--- src/rtl/wb_arbiter_2m_if.sv ---
// Wishbone bus bundle: master drives the request side, slave drives ack and read data.
interface wishbone_if #(
    parameter int AW = 32,
    parameter int DW = 32
);
    logic              cycle;
    logic              strobe;
    logic              write_enable;
    logic [DW/8-1:0]   select;
    logic [AW-1:0]     address;
    logic [DW-1:0]     data_in;
    logic [DW-1:0]     data_out;
    logic              ack;

    modport master (
        output cycle, strobe, write_enable, select, address, data_in,
        input  data_out, ack
    );

    modport slave (
        input  cycle, strobe, write_enable, select, address, data_in,
        output data_out, ack
    );
endinterface

--- src/rtl/wb_arbiter_2m.sv ---
// Two-master round-robin Wishbone arbiter with a watchdog that force-acks a stalled slave.
module wb_arbiter_2m #(
    parameter int          TIMEOUT  = 16,
    parameter logic [31:0] ERR_DATA = 32'hDEADBEEF
) (
    input  logic       clk,
    input  logic       reset,
    wishbone_if.slave  m0,
    wishbone_if.slave  m1,
    wishbone_if.master s,
    output logic [1:0] grant,
    output logic       timeout_err
);
    localparam int            WW     = (TIMEOUT > 2) ? $clog2(TIMEOUT) : 1;
    localparam logic [WW-1:0] WD_MAX = WW'(TIMEOUT - 1);

    typedef enum logic [1:0] {IDLE, OWN0, OWN1} state_t;

    state_t        state, state_nxt;
    logic          last_owner;   // 0 = m0 served last, 1 = m1
    logic [WW-1:0] wdog;
    logic          own_req, forced_ack, real_ack;
    logic [31:0]   rsp_data;

    always_comb begin
        state_nxt = state;
        case (state)
            IDLE: begin
                if (m0.cycle && m1.cycle) state_nxt = last_owner ? OWN0 : OWN1;
                else if (m0.cycle)        state_nxt = OWN0;
                else if (m1.cycle)        state_nxt = OWN1;
            end
            OWN0:    if (!m0.cycle) state_nxt = m1.cycle ? OWN1 : IDLE;
            OWN1:    if (!m1.cycle) state_nxt = m0.cycle ? OWN0 : IDLE;
            default: state_nxt = IDLE;
        endcase
    end

    // Owner's request goes straight to the slave; responses straight back.
    always_comb begin
        s.cycle        = 1'b0;
        s.strobe       = 1'b0;
        s.write_enable = 1'b0;
        s.select       = '0;
        s.address      = '0;
        s.data_in      = '0;
        m0.ack         = 1'b0;
        m0.data_out    = '0;
        m1.ack         = 1'b0;
        m1.data_out    = '0;
        own_req        = 1'b0;
        case (state)
            OWN0: begin
                s.cycle        = m0.cycle;
                s.strobe       = m0.strobe;
                s.write_enable = m0.write_enable;
                s.select       = m0.select;
                s.address      = m0.address;
                s.data_in      = m0.data_in;
                own_req        = m0.cycle & m0.strobe;
            end
            OWN1: begin
                s.cycle        = m1.cycle;
                s.strobe       = m1.strobe;
                s.write_enable = m1.write_enable;
                s.select       = m1.select;
                s.address      = m1.address;
                s.data_in      = m1.data_in;
                own_req        = m1.cycle & m1.strobe;
            end
            default: ;
        endcase
        // A real ack in the same cycle as the watchdog expiry takes precedence.
        real_ack   = own_req & s.ack;
        forced_ack = own_req & (wdog == WD_MAX) & ~s.ack;
        rsp_data   = forced_ack ? ERR_DATA : s.data_out;
        if (state == OWN0) begin
            m0.ack      = real_ack | forced_ack;
            m0.data_out = rsp_data;
        end
        if (state == OWN1) begin
            m1.ack      = real_ack | forced_ack;
            m1.data_out = rsp_data;
        end
    end

    always_ff @(posedge clk or posedge reset) begin
        if (reset) begin
            state       <= IDLE;
            last_owner  <= 1'b1;
            wdog        <= '0;
            timeout_err <= 1'b0;
        end else begin
            state       <= state_nxt;
            timeout_err <= forced_ack;
            if (state == OWN0 && state_nxt != OWN0) last_owner <= 1'b0;
            if (state == OWN1 && state_nxt != OWN1) last_owner <= 1'b1;
            if (state_nxt != state || s.ack || !own_req || forced_ack)
                wdog <= '0;
            else if (wdog != WD_MAX)
                wdog <= wdog + 1'b1;
        end
    end

    assign grant = {state == OWN1, state == OWN0};
endmodule

--- src/flat_wrapper.sv ---
// flat-port wrapper written by rule: the top's interface ports become plain ports
module wb_arbiter_2m_flat 
#(
    parameter int          TIMEOUT  = 16,
    parameter logic [31:0] ERR_DATA = 32'hDEADBEEF
)
  (clk, reset, grant, timeout_err, m0_cycle, m0_strobe, m0_write_enable, m0_select, m0_address, m0_data_in, m0_data_out, m0_ack, m1_cycle, m1_strobe, m1_write_enable, m1_select, m1_address, m1_data_in, m1_data_out, m1_ack, s_cycle, s_strobe, s_write_enable, s_select, s_address, s_data_in, s_data_out, s_ack);
  wishbone_if m0_i ();
  wishbone_if m1_i ();
  wishbone_if s_i ();
  input  logic clk;
  input  logic reset;
  output logic [1:0] grant;
  output logic timeout_err;
  input wire logic [$bits(m0_i.cycle)-1:0] m0_cycle;
  input wire logic [$bits(m0_i.strobe)-1:0] m0_strobe;
  input wire logic [$bits(m0_i.write_enable)-1:0] m0_write_enable;
  input wire logic [$bits(m0_i.select)-1:0] m0_select;
  input wire logic [$bits(m0_i.address)-1:0] m0_address;
  input wire logic [$bits(m0_i.data_in)-1:0] m0_data_in;
  output wire logic [$bits(m0_i.data_out)-1:0] m0_data_out;
  output wire logic [$bits(m0_i.ack)-1:0] m0_ack;
  input wire logic [$bits(m1_i.cycle)-1:0] m1_cycle;
  input wire logic [$bits(m1_i.strobe)-1:0] m1_strobe;
  input wire logic [$bits(m1_i.write_enable)-1:0] m1_write_enable;
  input wire logic [$bits(m1_i.select)-1:0] m1_select;
  input wire logic [$bits(m1_i.address)-1:0] m1_address;
  input wire logic [$bits(m1_i.data_in)-1:0] m1_data_in;
  output wire logic [$bits(m1_i.data_out)-1:0] m1_data_out;
  output wire logic [$bits(m1_i.ack)-1:0] m1_ack;
  output wire logic [$bits(s_i.cycle)-1:0] s_cycle;
  output wire logic [$bits(s_i.strobe)-1:0] s_strobe;
  output wire logic [$bits(s_i.write_enable)-1:0] s_write_enable;
  output wire logic [$bits(s_i.select)-1:0] s_select;
  output wire logic [$bits(s_i.address)-1:0] s_address;
  output wire logic [$bits(s_i.data_in)-1:0] s_data_in;
  input wire logic [$bits(s_i.data_out)-1:0] s_data_out;
  input wire logic [$bits(s_i.ack)-1:0] s_ack;
  assign m0_i.cycle = m0_cycle;
  assign m0_i.strobe = m0_strobe;
  assign m0_i.write_enable = m0_write_enable;
  assign m0_i.select = m0_select;
  assign m0_i.address = m0_address;
  assign m0_i.data_in = m0_data_in;
  assign m0_data_out = m0_i.data_out;
  assign m0_ack = m0_i.ack;
  assign m1_i.cycle = m1_cycle;
  assign m1_i.strobe = m1_strobe;
  assign m1_i.write_enable = m1_write_enable;
  assign m1_i.select = m1_select;
  assign m1_i.address = m1_address;
  assign m1_i.data_in = m1_data_in;
  assign m1_data_out = m1_i.data_out;
  assign m1_ack = m1_i.ack;
  assign s_cycle = s_i.cycle;
  assign s_strobe = s_i.strobe;
  assign s_write_enable = s_i.write_enable;
  assign s_select = s_i.select;
  assign s_address = s_i.address;
  assign s_data_in = s_i.data_in;
  assign s_i.data_out = s_data_out;
  assign s_i.ack = s_ack;
  wb_arbiter_2m #(.TIMEOUT(TIMEOUT), .ERR_DATA(ERR_DATA)) u_core (.clk(clk), .reset(reset), .m0(m0_i), .m1(m1_i), .s(s_i), .grant(grant), .timeout_err(timeout_err));
endmodule
--- config.mk ---
export PLATFORM = ihp-sg13g2
export DESIGN_NAME = wb_arbiter_2m_flat
export DESIGN_NICKNAME = d
export VERILOG_FILES = /design/src/rtl/wb_arbiter_2m_if.sv /design/src/rtl/wb_arbiter_2m.sv /design/src/flat_wrapper.sv
export SDC_FILE = /design/constraint.sdc
export NUM_CORES = 1
export LEC_CHECK = 0
export BUFFER_PORTS_ARGS = -buffer_cell sg13g2_buf_2
export CORE_ASPECT_RATIO = 0.9
export CORE_MARGIN = 20
export CORE_UTILIZATION = 34
export CTS_CLUSTER_SIZE = 5
export DETAILED_ROUTE_END_ITERATION = 8
export PLACE_DENSITY = 0.88
export REMOVE_ABC_BUFFERS = 1
export SKIP_LAST_GASP = 1
export SLEW_MARGIN = 15
export SYNTH_ARGS = -nofsm -noshare
export SYNTH_HDL_FRONTEND = slang
export SYNTH_SLANG_ARGS = --single-unit
--- constraint.sdc ---
create_clock -name clk -period 2.6 [get_ports clk]
set_input_delay 0.39 -clock clk [delete_from_list [all_inputs] [get_ports clk]]
set_output_delay 0.39 -clock clk [all_outputs]
set_load 0.03 [all_outputs]
After elaboration in Yosys (flattened, before gate mapping)
Index checks and enable logic that the tools add are counted.
{ "word_totals": {"latchBits": 0, "in_bits": 177, "romBits": 0, "n_memories": 0, "word_cells": 54, "output_inout_bits": 140, "mem_bits_rw": 0, "register_bits": 8} }
{ "classes": {"magnitude_cmp": 0, "n_div": 0, "mul": 0, "shifts": 0, "bitwise": 7, "reduce_logical": 10, "eq_ne": 7, "mux": 25, "addsub": 1} }
{ "op_table": {"columns": ["op", "count"], "rows": [
  ["case mux 32 bit (2 select lines)", 2],
  ["2-to-1 mux 32 bit", 3],
  ["2-to-1 mux 2 bit", 7],
  ["2-to-1 mux 4 bit", 2],
  ["case mux 1 bit (2 select lines)", 4],
  ["case mux 4 bit (2 select lines)", 1],
  ["case mux 2 bit (3 select lines)", 1],
  ["bitwise AND 1 bit", 5],
  ["2-to-1 mux 1 bit", 5],
  ["adder 4 x 1 -> 4 bit (second input constant)", 1],
  ["== test 4 bit (second input constant)", 1],
  ["inequality test 4 bit (second input constant)", 1],
  ["nonzero test 2 bit", 2],
  ["logical AND 1 bit", 3],
  ["logical OR 1 bit", 3],
  ["== test 2 x 1 -> 1 bit (second input constant)", 1],
  ["== test 2 bit (second input constant)", 1],
  ["zero test 2 bit", 1],
  ["inequality test 2 x 1 -> 1 bit (second input constant)", 1],
  ["inequality test 2 bit", 1],
  ["inequality test 2 bit (second input constant)", 1],
  ["zero test 1 bit", 1],
  ["inverter 1 bit", 1],
  ["OR 1 bit", 1]
]} }

Depth between registers and ports, before layout
{ "logic_depth": {"depth_word": 9, "mapped_depth": 7, "ltp_nobuf": 4} }

Worst setup path before layout
Ideal clock, no wire load.
{ "synth_timing": {"path_kind": "input to output", "from": "input m0_cycle", "to": "output m0_data_out[29]", "n_path_buf": 2, "t_arrival_ns": 1.144, "required_ns": 2.210, "stages": 6, "slack_ns": 1.066, "cell_sequence": "and2_1 a22oi_1 or3_1 buf_2 buf_8 and3_1"} }
{ "synth_between": {"elab_chain_len": 6} }
{ "synth_lines": {"columns": ["item", "line_no", "text"], "rows": [
  ["start, declared", "flat_wrapper.sv:15", "input wire logic [$bits(m0_i.cycle)-1:0] m0_cycle;"],
  ["bitwise AND 1 bit", "wb_arbiter_2m.sv:60", "own_req = m0.cycle & m0.strobe;"],
  ["case mux 1 bit (2 select lines)", "wb_arbiter_2m.sv:52", "case (state)"],
  ["bitwise AND 1 bit (2 in a row)", "wb_arbiter_2m.sv:75", "forced_ack = own_req & (wdog == WD_MAX) & ~s.ack;"],
  ["2-to-1 mux 32 bit", "wb_arbiter_2m.sv:76", "rsp_data = forced_ack ? ERR_DATA : s.data_out;"],
  ["2-to-1 mux 32 bit", "wb_arbiter_2m.sv:77", "if (state == OWN0) begin"],
  ["end, declared", "flat_wrapper.sv:21", "output wire logic [$bits(m0_i.data_out)-1:0] m0_data_out;"]
]} }
No other way between the ends.

Worst setup path in the final report
{ "layout_timing": {"from": "register u_core.state[1]", "to": "output s_data_in[26]"} }
{ "layout_between": {"elab_chain_len": 2, "elab_cells_between_ends": 3, "classes_between": "eq/ne: 2; mux: 1"} }
{ "layout_lines": {"columns": ["item", "line_no", "text"], "rows": [
  ["start, declared", "wb_arbiter_2m.sv:19", "state_t state, state_nxt;"],
  ["start signal, assigned", "wb_arbiter_2m.sv:94", "state <= state_nxt;"],
  ["== test 2 bit / == test 2 x 1 -> 1 bit (equally long branches)", "wb_arbiter_2m.sv:52", null],
  ["case mux 32 bit (2 select lines) (*)", "wb_arbiter_2m.sv:52", null],
  ["end, declared", "flat_wrapper.sv:36", "output wire logic [$bits(s_i.data_in)-1:0] s_data_in;"]
]} }
Mark *: on every way between the ends. The rest lies on a longest branch, timed or not.

==> reports/summary.txt <==
Max-slew headroom - 88.3%
Crit path max-delay family - buffers and inverters
crit-path cells - nor2b_1 -> buf_2 -> buf_1 -> buf_1 -> buf_1 -> buf_1 -> a22oi_1 -> inv_1 -> buf_2
starting density of the core - 35.2%
ys flop type - dfrbpq_1
Max Cap Viol - 0
Vias - 3452
XOR/XNOR Fraction of Synth Area - 1.43%
die area - 18100 um^2
largest cells by area after synthesis - a22oi_1 (26%), a21o_1 (20%), inv_1 (14%), dfrbpq_1 (13%), and3_1 (6.7%)
GPL Wtd Cong - 0.689
most frequent cells in the layout - buf_2 (317), inv_1 (76), a22oi_1 (72), a21o_1 (49), buf_1 (40)
first drt pass iteration count - 4
synthesis-to-finish area growth - 95.1%
via/cell ratio - 5.63
CTS tree - built
Clock Sink Count - 8
most frequent CP cell - buf_1
Die Wd - 140 um
worst vdd ir - 0.00261 V
worst path arrival time - 1890 ps
commonest non-fill, non-tap cell in the layout - buf_2
mux share of post-synthesis cell area - 0%
Resized cells post-CTS - 0
Max Fclk - 0.438 GHz
Netlist cell types - 23
Leak - 0.220 uW
largest net degree at the start of global routing - 9
reg-to-reg endpoint - u_core.timeout_err
Yosys top cell by area - a22oi_1
Detailed Place HPWL - 18100 um
chip height - 130 um
Storage cell area - 392 um^2
status - finished, final reports clean
share of the synthesized area in the top cell type - 25.7%
CP max stage delay - 300 ps
Multi-input gate area - 1920 um^2
postcts setup bufs - 0
FILL cells - 447
Routed Antenna Nets - 0
nets - 792
R2R Path Start - u_core.state[1]
critical setup path kind - reg -> out
core area - 8640 um^2
Tap Cells - 0
Critical Path Source Type - flop
Fin. Hold Viols - 0
Port-buffer cells - 316
maximum fanout along the worst path - 8
final setup violation count - 0
unrepaired setup endpoints after global routing - false
CP bufs+invs - 7
root buffer cell - buf_4
final WL - 19700 um
total global routing overflow - 0
Worst Setup End Kind - output port
Clock Latency Late Sink - 160 ps
area post-placement - 5890 um^2
pre-CTS setup slack - 513 ps
skew final - 3.14 ps
Total GRT Usage - 14.0%
CTS H-tree lvls - 1
post-synthesis sequential area ratio - 12.9%
Worst EP required - 2210 ps
fin crit share - 87.8%
Max Slew Vio Count - 0
FP Rows - 23
vias in the first global route - 3126
Antenna diodes - 0
fin crit period - 2280 ps
drt first-iter violations - 222
worst slew pin tran - 294 ps
post-synthesis compound-gate area fraction - 47.6%
max-fanout violation count - 0
first-pass GRT wire length - 27100 um
HP Class - reg -> reg
simple-gate share of the synthesized area - 14.1%
Post-Syn Instances - 283
post-route cell area - 5940 um^2
DRC - 0
Mapped Area - 3040 um^2
Hold Crit Depth - 1
Syn Area/Cell - 10.8 um^2
Clk pin slew, worst setup/hold paths - 40 ps
CP max-delay cell - nor2b_1
hold buffer count at cts - 0
Synthesis Warnings - 1
setup slack after layout - 317 ps
share of cells above drive strength 1 - 52.7%
WHS Endpoint - u_core.wdog[0]
PD cells - 235 nW/um^2
largest family of logic cells by synthesized area - compound AO/OA/AOI/OAI gates
R2R setup slack - 1370 ps
routed length per instance - 32.2 um
CTS max path bufs - 2
Ports - 317
cts bufs inserted - 3
hold path start - u_core.wdog[0]
Seq cells post-synth - 8
initial antenna violation count - 0
R2R cell count - 4
-- metrics by stage --
stage / instances / hold slack (ps) / power [uW] / utilization (%) / TNS (ps)
floorplan: 253 / 281 / 861 / - / -143800
global placement: 610 / 303 / 1290 / 68.2 / 0
detailed placement: 610 / 310 / 1320 / 68.2 / 0
CTS: 613 / 320 / 1390 / 68.7 / 0
global route: 613 / 340 / 1470 / 68.7 / 0
finish: 613 / 323 / 1400 / 68.7 / 0
-- routing by layer --
layer   global-route usage [%]  routed length, um  vias to the layer above
Metal4                   0.936               1410                        2
Metal2                    36.2               9840                     1632
Metal5                  0.0985                 38                        -
Metal3                    20.6               8440                      182
Metal1                       -                  -                     1636
-- cells by family after synthesis --
logic type	Yosys count
AND/OR/NAND/NOR	40
flip-flops	8
XOR/XNOR	3
buffers and inverters	106
AO/OA/AOI/OAI	126
-- worst max path at each step --
stage / start / to / slack [ps] / cells after the start
finish: u_core.state[1] / s_data_in[26] / 320 / 9
global route: u_core.state[1] / s_data_in[26] / 160 / 9
CTS: u_core.state[1] / s_data_in[26] / 320 / 9
detailed placement: u_core.state[1] / s_data_in[26] / 510 / 9
global placement: u_core.state[1] / s_data_in[8] / 630 / 9
floorplan: u_core.state[1] / m0_data_out[0] / -1440 / 4
-- state kept, by name (all words and copies together) (netlist names) --
register            count
u_core.state            2
u_core.timeout_err      1
u_core.last_owner       1
u_core.wdog             4
-- cells in the mapped netlist (2+ instances only) --
cell type / count
and2_1: 5
buf_8: 5
buf_1: 22
nor3_2: 2
a22oi_1: 72
xor2_1: 2
a21o_1: 49
or2_1: 2
buf_4: 2
nor2b_1: 2
dfrbpq_1: 8
a21oi_1: 2
nor2_1: 5
o21ai_1: 3
and3_1: 16
nand2_1: 4
inv_1: 76
-- layout make-up --
| type | count | area share [%] |
|---|---|---|
| clock buffers | 3 | 0.733 |
| repair buffers | 357 | 53.3 |
| multi-input cells | 169 | 32.4 |
| flip-flops and latches | 8 | 6.60 |
| inverters | 76 | 6.97 |
-- power breakdown --
group,internal (uW),switching [uW]
combinational,412,719
clock,42.1,27.2
sequential,187,11.5
-- worst reg2reg max path: stages, from the launching register on --
cell and delay (ps):
dfrbpq_1 230, nor2b_1 300, a22oi_1 270, or3_1 260, inv_1 50
Note: power is estimated with default switching activity, not from simulation.
